**config.mk**
```make
export PLATFORM = asap7
export DESIGN_NAME = fetch_unit
export DESIGN_NICKNAME = d
export VERILOG_FILES = /design/src/rtl/fetch_unit.sv
export SDC_FILE = /design/constraint.sdc
export NUM_CORES = 1
export LEC_CHECK = 0
export BUFFER_PORTS_ARGS = -buffer_cell BUFx2_ASAP7_75t_R
export CORE_ASPECT_RATIO = 0.75
export CORE_UTILIZATION = 55
export CORNER = BC
export DETAILED_ROUTE_END_ITERATION = 12
export HOLD_SLACK_MARGIN = 2.0
export MAX_ROUTING_LAYER = M5
export PLACE_DENSITY_LB_ADDON = 0.1
export SETUP_SLACK_MARGIN = 40.0
export SLEW_MARGIN = 20
export SYNTH_ARGS = -nofsm -noshare
export SYNTH_HDL_FRONTEND = slang
export SYNTH_SLANG_ARGS = --single-unit
```
**constraint.sdc**
```tcl
# times in ps, capacitances in fF
create_clock -name clk -period 470 [get_ports clk]
set_input_delay 23.5 -clock clk [delete_from_list [all_inputs] [get_ports clk]]
set_output_delay 23.5 -clock clk [all_outputs]
set_load 0.5 [all_outputs]
```
**src/rtl/fetch_unit.sv**
```systemverilog
// rtl/fetch_unit.sv - instruction fetch unit with a single-outstanding memory port and a DEPTH-entry {pc,ins} queue
module fetch_unit #(
  parameter int          DEPTH    = 4,
  parameter logic [31:0] RESET_PC = 32'h0000_0000
) (
  input  logic        clk,
  input  logic        rst_n,
  input  logic        redirect,
  input  logic [31:0] redirect_pc,
  output logic        mem_req,
  output logic [31:0] mem_addr,
  input  logic        mem_ack,
  input  logic [31:0] mem_rdata,
  output logic        ins_valid,
  output logic [31:0] ins,
  output logic [31:0] ins_pc,
  input  logic        ins_ready
);

  localparam int          PW      = (DEPTH > 1) ? $clog2(DEPTH) : 1;
  localparam int          CW      = PW + 1;
  localparam logic [CW-1:0] DEPTH_C = CW'(DEPTH);
  localparam logic [31:0] NOP     = 32'h0000_0013;

  typedef enum logic [1:0] {
    ST_IDLE  = 2'd0,
    ST_WAIT  = 2'd1,
    ST_DRAIN = 2'd2
  } state_t;

  state_t        state_q, state_d;
  logic [31:0]   fetch_pc_q, fetch_pc_d;
  logic [31:0]   drain_addr_q, drain_addr_d;
  logic [CW-1:0] count_q, count_d;
  logic [PW-1:0] wr_ptr_q, wr_ptr_d;
  logic [PW-1:0] rd_ptr_q, rd_ptr_d;

  logic [31:0]   pc_mem  [DEPTH];
  logic [31:0]   ins_mem [DEPTH];

  logic          push;
  logic          pop;
  logic [CW-1:0] count_nx;

  always_ff @(posedge clk or negedge rst_n) begin
    if (!rst_n) begin
      state_q      <= ST_IDLE;
      fetch_pc_q   <= RESET_PC;
      drain_addr_q <= RESET_PC;
      count_q      <= '0;
      wr_ptr_q     <= '0;
      rd_ptr_q     <= '0;
    end else begin
      state_q      <= state_d;
      fetch_pc_q   <= fetch_pc_d;
      drain_addr_q <= drain_addr_d;
      count_q      <= count_d;
      wr_ptr_q     <= wr_ptr_d;
      rd_ptr_q     <= rd_ptr_d;
    end
  end

  // Queue storage needs no reset: entries are only visible while count_q covers them.
  always_ff @(posedge clk) begin
    if (push) begin
      pc_mem[wr_ptr_q]  <= fetch_pc_q;
      ins_mem[wr_ptr_q] <= mem_rdata;
    end
  end

  always_comb begin
    push         = (state_q == ST_WAIT) && mem_ack && !redirect;
    pop          = (count_q != '0) && ins_ready && !redirect;
    count_nx     = count_q + CW'(push) - CW'(pop);

    state_d      = state_q;
    fetch_pc_d   = fetch_pc_q;
    drain_addr_d = drain_addr_q;
    count_d      = count_nx;
    wr_ptr_d     = wr_ptr_q + PW'(push);
    rd_ptr_d     = rd_ptr_q + PW'(pop);

    if (redirect) begin
      count_d    = '0;
      wr_ptr_d   = '0;
      rd_ptr_d   = '0;
      fetch_pc_d = {redirect_pc[31:2], 2'b00};
    end else if (push) begin
      fetch_pc_d = fetch_pc_q + 32'd4;
    end

    case (state_q)
      ST_IDLE: begin
        if (!redirect && (count_nx < DEPTH_C)) state_d = ST_WAIT;
      end
      ST_WAIT: begin
        if (redirect) begin
          // An unanswered request must still be retired before refetching.
          if (mem_ack) begin
            state_d = ST_IDLE;
          end else begin
            state_d      = ST_DRAIN;
            drain_addr_d = fetch_pc_q;
          end
        end else if (mem_ack) begin
          state_d = (count_nx < DEPTH_C) ? ST_WAIT : ST_IDLE;
        end
      end
      ST_DRAIN: begin
        if (mem_ack) state_d = ST_IDLE;
      end
      default: state_d = ST_IDLE;
    endcase
  end

  assign mem_req   = (state_q == ST_WAIT) || (state_q == ST_DRAIN);
  assign mem_addr  = (state_q == ST_DRAIN) ? drain_addr_q : fetch_pc_q;
  assign ins_valid = (count_q != '0);
  assign ins       = ins_valid ? ins_mem[rd_ptr_q] : NOP;
  assign ins_pc    = ins_valid ? pc_mem[rd_ptr_q] : 32'h0000_0000;

endmodule

```
==> metrics.csv, run 1 <==
metric;value;unit
Post-CTS Repair Setup Buffers;0;
ANT cells;0;
CP max stage cell;NAND2x1;
Clock Skews;6.787;ps
largest net degree at the start of global routing;133;
buffers plus inverters on the worst setup path;4;
number of remaining DRC errors;0;
M3 routed WL;2681;um
Max Cap Viol;0;
r2r setup slk;140;ps
worst slew pin tran;301.3;ps
Layout Nets;2193;
crit path time final;407.0;ps
final cell count without fillers;2267;
vias in the first global route;16110;
Syn Std Cell Area;239.8;sq um
worst relative slew slack;5.856;%
f_max;2457;MHz
max-slew violations;0;
RSZ-0062 raised after global routing;no;
r2r endpoint;state_q[0];
post-synthesis compound-gate area fraction;28.30;%
vias per cell;7.937;
Rows;66;
gr usage total;15.93;%
Root Buffer;BUFx8;
post-route ant nets;0;
async set-reset flop share out of synthesis;21.77;%
Syn. warnings;1;
die area;524.4;sq um
Pre-antenna DRT Iters;4;
Boundary Pins;167;
peak supply drop;6.137;mV
Final Hold Viols;0;
Initial Util;55.87;%
worst skew pair latency;67;ps
status;complete, no violations;
FF-to-FF path depth;7;
simple-gate area share of the yosys netlist;19.45;%
Reg area;98.47;sq um
via count;17990;
post-synthesis sequential area ratio;41.07;%
adder-cell area share of the yosys netlist;0.08512;%
delay-heaviest family, CP;buffers and inverters;
DP HPWL;3137;um
library cells used by synthesis;37;
wl on M2;2119;um
critical path type;reg2out;
# fillers;2321;
final setup violation count;0;
first-pass GRT wire length;8447;um
XOR/XNOR Fraction of Synth Area;0.9363;%
H-Tree Level Count;1;
CP max stage delay;69;ps
area occupied by multi-input gates;117.2;sq um
CTS tree;done;
CORE AREA;429.2;sq um
IO buf count;160;
register bit count reported by yosys;317;
Worst Path Required;447;ps
Reg clk slew, reported paths;18;ps
Leak;160.1;nW
startpoint types;flip-flop;
Die X;26.11;um
PwrDens;16520;nW/um^2
Synth-to-Final Area Change;10.95;%
Final Cycle Share;86.60;%
cells along the critical path;INVx1, BUFx3, NAND2x1, BUFx6f, AOI21x1, BUFx2;
CTS Buf Count;18;
ys flop type;DFFHQNx1;
hold depth;5;
iteration-0 DRC count of the detailed router;455;
Mapped Cells;1876;
CP arrival;384;ps
gr ovfl total;0;
critical path capture point type;primary output;
GP Congestion;0.6106;
die height;20.08;um
hold path startpoint;mem_rdata[10];
M4 routed WL;510;um
syn avg cell area;0.1278;sq um
main combinational cell family by area after synthesis;compound AO/OA/AOI/OAI gates;
WL per Instance;2.401;um
final WL;5444;um
layout cell share with drive strength beyond 1;37.80;%
Min-Delay Path Class;in2reg;
WHS Endpoint;ins_mem[2][10];
Sink Count;317;
placed insts;2067;
Reg-to-Reg Start;state_q[1];
Longest Clk Path Bufs;3;
crit-path max FO;31;
Setup TNS;0;ps
==> cell usage after synthesis (3+ instances only) <==
cell / number / area share, %
OR3x1: 95 / 3.5
OR5x1: 16 / 0.78
OR2x2: 8 / 0.29
OA211x2: 132 / 6.4
NOR2x1: 18 / 0.66
XOR2x2: 3 / 0.20
AND3x1: 154 / 5.6
BUFx6f: 3 / 0.18
BUFx2: 189 / 5.7
DFFASRHQNx1: 69 / 11
XNOR2x2: 11 / 0.74
AOI21x1: 154 / 7.5
DFFHQNx1: 248 / 30
OAI21x1: 14 / 0.68
AO21x1: 82 / 3.0
OA21x2: 206 / 8.8
INVx1: 213 / 3.9
AO31x2: 7 / 0.68
NAND2x1: 145 / 5.3
AO22x1: 6 / 0.33
OR4x1: 21 / 0.89
AND5x1: 9 / 0.44
BUFx3: 6 / 0.22
NOR3x1: 5 / 0.33
AND2x2: 42 / 1.5
AOI221x1: 3 / 0.26
==> power by group <==
group          internal [mW]  leakage [nW]  switching (mW)
sequential              1.55          45.0           0.267
clock                  0.396          6.88           0.373
combinational           1.01           108           0.800
==> state kept, by name, summed over array words and instances (netlist names) <==
name          count
count_q           3
drain_addr_q     30
fetch_pc_q       30
ins_mem         128
pc_mem          120
rd_ptr_q          2
state_q           2
wr_ptr_q          2
==> through the flow <==
step | instance area (sq um) | setup slack [ps] | hold slack, ps | util, % | power (mW)
floorplan | 242.9 | 207.9 | 6.597 | - | 3.271
global placement | 246.4 | 148.3 | 28.45 | 57.42 | 3.607
detailed placement | 246.4 | 147.0 | 29.14 | 57.42 | 3.623
CTS | 265.6 | 72.82 | 2.162 | 61.88 | 4.405
global route | 266.1 | 56.56 | 2.048 | 61.99 | 4.533
finish | 266.1 | 63.00 | 1.162 | 61.99 | 4.396
==> layer usage <==
metal	vias to the layer above	share of wire [%]	track usage [%]
M7	-	0	-
M6	0	0	-
M5	0	2.4	1.826
M4	156	9.4	2.367
M3	1086	49	24.90
M2	9957	39	30.44
M1	6794	-	-
==> cell type report <==
class                           count  share of cell area [%]
Inverter                          213                   3.502
Timing Repair Buffer              356                   10.11
Multi-Input combinational cell   1144                   44.04
Tie cell                           73                   1.200
Clock buffer                       27                   2.482
Tap cell                          132                   1.447
Sequential cell                   317                   37.01
Clock inverter                      5                  0.2028
==> cells by family (layout without fill, tap and decap cells) <==
family | after synthesis | in the layout
other cells | 2 | 73
xor+xnor | 14 | 14
compound gates | 613 | 613
fa+ha+maj | 1 | 1
buf+inv | 413 | 601
simple gates | 516 | 516
flops | 317 | 317
==> tightest hold or removal path, stage by stage <==
cell and delay (ps):
BUFx2 10, BUFx2 12, BUFx2 15, AND3x1 12, AO21x1 12
==> worst max path at each step <==
stage	start	to	cells past startpoint
after floorplan	state_q[0]	state_q[0]	9
after global placement	state_q[1]	state_q[0]	7
after detailed placement	state_q[1]	state_q[0]	7
after CTS	state_q[1]	mem_addr[10]	6
after global routing	state_q[1]	mem_addr[10]	6
final	state_q[1]	mem_addr[10]	6
==> cells in the final DEF (no fill, tap or decap), types with 3 or more instances in the layout <==
cell type / count
OR5x1: 16
AO31x2: 7
NOR2x1: 16
AND2x2: 42
NAND2x1: 143
OA211x2: 132
OAI21x1: 14
BUFx16f: 17
TIEHIx1: 69
AND3x1: 154
BUFx2: 332
AO21x1: 82
XOR2x2: 3
AO22x1: 6
AOI21x1: 154
AND5x1: 9
OR2x2: 8
BUFx8: 3
BUFx6f: 5
DFFHQNx1: 248
NOR3x1: 5
OR3x1: 95
XNOR2x2: 11
INVx1: 213
AOI221x1: 3
OA21x2: 206
DFFASRHQNx1: 69
BUFx3: 23
TIELOx1: 4
OR4x1: 21
==> timing repair <==
action,4_1_cts,5_1_grt
gates resized for setup,0,0
hold endpoints to repair,177,4
hold buffers,165,2
(Power assumes the default switching activity.)
==> run 2, diff against run 1 <==
CTS_CLUSTER_SIZE = 20   (was unset)
clock period = 465 ps   (was 470 ps; I/O delays follow)
==> run 2 against run 1 <==
Net effect: clock skew fell by 0.14 ps; global-route usage fell by 0.12 points; clock-buffer cell count shrank 3; sequential power is essentially flat; design area decreased by 0.50%; critical endpoint is now mem_addr[3].
==> metrics.csv, run 2 (same netlist as run 1, synthesis figures left out) <==
metric;value;unit
status;complete, no violations;
CP arrival;369;ps
Critical path origin;state_q[1];
layout cell share with drive strength beyond 1;37.45;%
commonest non-fill, non-tap cell in the layout;BUFx2;
Worst Setup EP;mem_addr[3];
Clock Skews;6.645;ps
worst relative slew slack;38.25;%
largest net degree at the start of global routing;73;
final core occ;61.68;%
FF-to-FF path depth;3;
IO buf count;160;
vias per cell;7.876;
commonest non-fill, non-tap cells in the layout;321 x BUFx2, 248 x DFFHQNx1, 213 x INVx1, 206 x OA21x2;
Synth-to-Final Area Change;10.40;%
pre-CTS setup slack;164.5;ps
critical path capture point type;primary output;
first-pass GRT wire length;8376;um
Layout Nets;2189;
f_max;2550;MHz
number of remaining DRC errors;0;
DP HPWL;3205;um
Max Cap Viol;0;
Die X;26.11;um
CTS tree;done;
Rows;66;
iteration-0 DRC count of the detailed router;546;
H-Tree Level Count;1;
crit-path max FO;42;
Min-Delay Path Class;in2async;
critical path type;reg2out;
PwrDens;16540;nW/um^2
worst slew pin tran;197.6;ps
WL per Instance;2.399;um
die area;524.4;sq um
CORE AREA;429.2;sq um
Largest Register;ins_mem;
RSZ-0062 raised after global routing;no;
Worst Path Required;442;ps
vias in the first global route;15990;
GP Congestion;0.6113;
Setup TNS;0;ps
r2r setup slk;155;ps
die height;20.08;um
Top Registers;ins_mem (128), pc_mem (120);
startpoint types;flip-flop;
Reg-to-Reg Start;wr_ptr_q[0];
r2r endpoint;ins_mem[0][3];
gr ovfl total;0;
post-route ant nets;0;
ANT cells;0;
CTS Buf Count;19;
gr usage total;15.81;%
Final Cycle Share;84.32;%
Boundary Pins;167;
Total Power;4.379;mW
Pre-antenna DRT Iters;6;
Longest Clk Path Bufs;3;
worst skew pair latency;67;ps
crit path time final;392.1;ps
Final Hold Viols;0;
Sink Count;317;
final setup violation count;0;
hold slack;4.759;ps
Leak;159.3;nW
Initial Util;55.87;%
Reg clk slew, reported paths;13;ps
via count;17760;
Root Buffer;BUFx8;
max-slew violations;0;
max reg flops;128;
peak supply drop;5.112;mV
# fillers;2343;
post-route setup slack;72.90;ps
final WL;5410;um
==> run 2: changes by cell type in the layout (fill, tap and decap cells not counted) <==
cell | before | now
BUFx2 | 332 | 321
BUFx6f | 5 | 9
BUFx3 | 23 | 26
BUFx12 | 2 | 0
INVx4 | 2 | 0
BUFx16f | 17 | 16
BUFx4f | 1 | 0
INVx13 | 1 | 0
INVx3 | 2 | 1
==> run 2: layer usage <==
| layer | track usage [%] | vias up | wire [um] |
|---|---|---|---|
| M4 | 1.825 | 169 | 471 |
| M6 | - | 0 | 0 |
| M5 | 2.156 | 0 | 162 |
| M7 | - | - | 0 |
| M2 | 31.13 | 9774 | 2177 |
| M1 | - | 6778 | - |
| M3 | 24.14 | 1040 | 2599 |
==> run 2: layout make-up <==
| class | instances | area [sq um] | share of cell area [%] |
|---|---|---|---|
| clock buffers | 24 | 6.022 | 2.275 |
| well taps | 132 | 3.849 | 1.454 |
| multi-input cells | 1144 | 117.2 | 44.26 |
| repair buffers | 351 | 26.62 | 10.06 |
| clock inverters | 1 | 0.07290 | 0.02754 |
| tie cells | 73 | 3.193 | 1.206 |
| inverters | 213 | 9.317 | 3.519 |
| flip-flops and latches | 317 | 98.47 | 37.20 |
==> run 2: critical path, cell delays in order, from the launching register on <==
cell,delay [ps]
DFFASRHQNx1,68
INVx1,24
BUFx3,38
NAND2x1,81
BUFx6f,35
AOI21x1,10
BUFx2,17
==> run 2: power breakdown <==
group	switching [mW]	internal [mW]
registers	0.278	1.57
clock network	0.353	0.358
logic	0.799	1.02
total	1.43	2.95
==> run 2: worst min path at each step <==
stage,slack (ps),cells after the start,start,endpoint
after floorplan,6,0,rst_n,count_q[0]
after CTS,2,5,redirect_pc[29],fetch_pc_q[29]
after detailed placement,36,1,pc_mem[2][20],pc_mem[2][20]
after global placement,36,1,pc_mem[2][7],pc_mem[2][7]
after global routing,2,5,redirect_pc[19],fetch_pc_q[19]
final,5,4,rst_n,drain_addr_q[5]
==> run 2: repair_timing <==
action | in CTS | in global routing
endpoints found under the hold margin | 189 | 0
resized for setup | 0 | 0
setup buffers | 0 | 0
hold buffers | 156 | 0
==> run 2: per-stage QoR <==
step                area (sq um)  std cells
floorplan                  242.9       1947
global placement           247.3       2074
detailed placement         247.3       2074
CTS                        264.7       2255
global route               264.7       2255
finish                     264.7       2255
==> run 3, diff against run 2 <==
clock period = 366 ps   (was 465 ps; I/O delays follow)
==> run 3 against run 2 <==
Net effect: the flow now finishes with violations (negative hold slack); worst setup slack got worse by 46 ps; combinational power rose by 31%; die area did not move; sequential power rose by 26%; critical path type unchanged; largest power group is now combinational logic; highest routed layer unchanged.
==> metrics.csv, run 3 (same netlist as run 1, synthesis figures left out) <==
metric;value;unit
largest net degree at the start of global routing;101;
max-slew violations;0;
CP arrival;320;ps
P_int;3.788;mW
number of remaining DRC errors;0;
Final Hold Viols;3;
first-pass GRT wire length;8604;um
H-Tree Level Count;1;
WL per Instance;2.363;um
vias per cell;7.831;
Top Metal Used;M5;
Switch Pwr;1.840;mW
Min-Delay Path Class;in2async;
final setup violation count;0;
Gate power share;42.4;%
critical path type;reg2out;
Synth-to-Final Area Change;13.27;%
GP Congestion;0.5991;
layout cell share with drive strength beyond 1;39.95;%
sequential fraction of design power;41.1;%
Layout Nets;2274;
hold slack;-3.495;ps
CP max stage cell;OA211x2;
post-route ant nets;0;
wl on M2;2115;um
Final Cycle Share;92.53;%
gr ovfl total;0;
CORE AREA;429.2;sq um
Rows;66;
Root Buffer;BUFx8;
switching share of power;32.69;%
delay-heaviest family, CP;compound AO/OA/AOI/OAI gates;
Pre-antenna DRT Iters;4;
Initial Util;55.87;%
worst relative slew slack;20.83;%
startpoint types;flip-flop;
f_max;2953;MHz
cells along the critical path;BUFx6f, OA211x2, OA21x2, BUFx2;
worst slew pin tran;253.3;ps
Max Cap Viol;0;
peak supply drop;5.547;mV
max reg flops;128;
worst skew pair latency;70;ps
DP HPWL;3225;um
Leak;164.5;nW
Setup TNS;0;ps
CTS tree;done;
Clock Skews;8.439;ps
crit-path max FO;100;
Boundary Pins;167;
Reg clk slew, reported paths;18;ps
CP max stage delay;61;ps
CTS Buf Count;19;
final WL;5533;um
vias in the first global route;16640;
critical path capture point type;primary output;
clock network fraction of total power;16.6;%
Top Registers;ins_mem (128), pc_mem (120);
Longest Clk Path Bufs;3;
crit path time final;338.6;ps
via count;18340;
iteration-0 DRC count of the detailed router;478;
gr usage total;16.26;%
commonest non-fill, non-tap cell in the layout;BUFx2;
RSZ-0062 raised after global routing;no;
PwrDens;20720;nW/um^2
Sink Count;317;
die height;20.08;um
Worst Path Required;348;ps
die area;524.4;sq um
Total Power;5.629;mW
failing checks;negative hold slack;
Die X;26.11;um
M3 routed WL;2731;um
Largest Register;ins_mem;
M4 routed WL;550;um
commonest non-fill, non-tap cells in the layout;394 x BUFx2, 248 x DFFHQNx1, 212 x INVx1, 206 x OA21x2;
IO buf count;160;
ANT cells;0;
buffers plus inverters on the worst setup path;2;
status;finished with violations;
run 3: cell types whose count changed in the layout (fill, tap and decap cells not counted):
cell and delta:
BUFx2 +73, BUFx3 +8, BUFx6f +3, INVx2 +2, BUFx5 +1, BUFx8 +1, INVx1 -1, INVx3 -1
INVx8 +1
run 3: power groups by stage:
stage               clock network [mW]  registers [mW]  logic, mW
floorplan                            0            2.28       1.92
global placement                     0            2.35       2.30
detailed placement                   0            2.35       2.31
CTS                              0.938            2.31       2.38
global route                     0.972            2.34       2.49
finish                           0.933            2.31       2.38
run 3: worst register-to-register path, stage delays in order, from the launching register on:
cell	delay [ps]
DFFASRHQNx1	76
OR5x1	75
OR3x1	57
OR5x1	41
OA221x2	20
BUFx2	14
run 3: cell type report:
| class | count | area (sq um) |
|---|---|---|
| clock buffers | 25 | 6.197 |
| clock inverters | 2 | 0.2041 |
| fillers | 2333 | 157.6 |
| inverters | 213 | 9.331 |
| multi-input cells | 1144 | 117.2 |
| flip-flops and latches | 317 | 98.47 |
| well taps | 132 | 3.849 |
| tie cells | 73 | 3.193 |
| repair buffers | 436 | 33.20 |
run 3: per-stage QoR:
step           worst slack (ps)  std cells  area [sq um]  util [%]
6_report                  27.35       2342         271.6     63.29
5_1_grt                   41.75       2342         271.6     63.29
4_1_cts                   54.51       2342         271.6     63.29
3_5_place_dp              90.83       2086         248.5     57.90
3_3_place_gp              94.45       2086         248.5     57.90
2_1_floorplan             103.9       1947         242.9         -
run 3: repair_timing:
action / CTS / global route
endpoints found under the hold margin: 195 / 0
pin swaps: 0 / 3
gates cloned: 0 / 0
hold buffers: 229 / 0
setup buffers: 0 / 0
endpoints found under the setup margin: 28 / 10
resized for setup: 4 / 0
run 3: worst paths after layout:
| path | from | end | slack, ps | cells past startpoint |
|---|---|---|---|---|
| worst max-delay path | rd_ptr_q[1] | ins[22] | 27 | 4 |
| worst min-delay path | rst_n | drain_addr_q[11] | -3 | 3 |
| worst max register to register | fetch_pc_q[13] | fetch_pc_q[24] | 76 | 5 |
| worst min register to register | pc_mem[2][8] | pc_mem[2][8] | 36 | 1 |
| max in group asynchronous | rst_n | fetch_pc_q[3] | 302 | 4 |
| min in group clk | redirect_pc[31] | fetch_pc_q[31] | 4 | 4 |
run 3: routing by layer:
layer  vias up  global-route usage [%]
M3        1148                   25.63
M2       10080                   30.93
M6           0                       -
M7           -                       -
M1        6950                       -
M5           0                   1.918
M4         167                   2.196
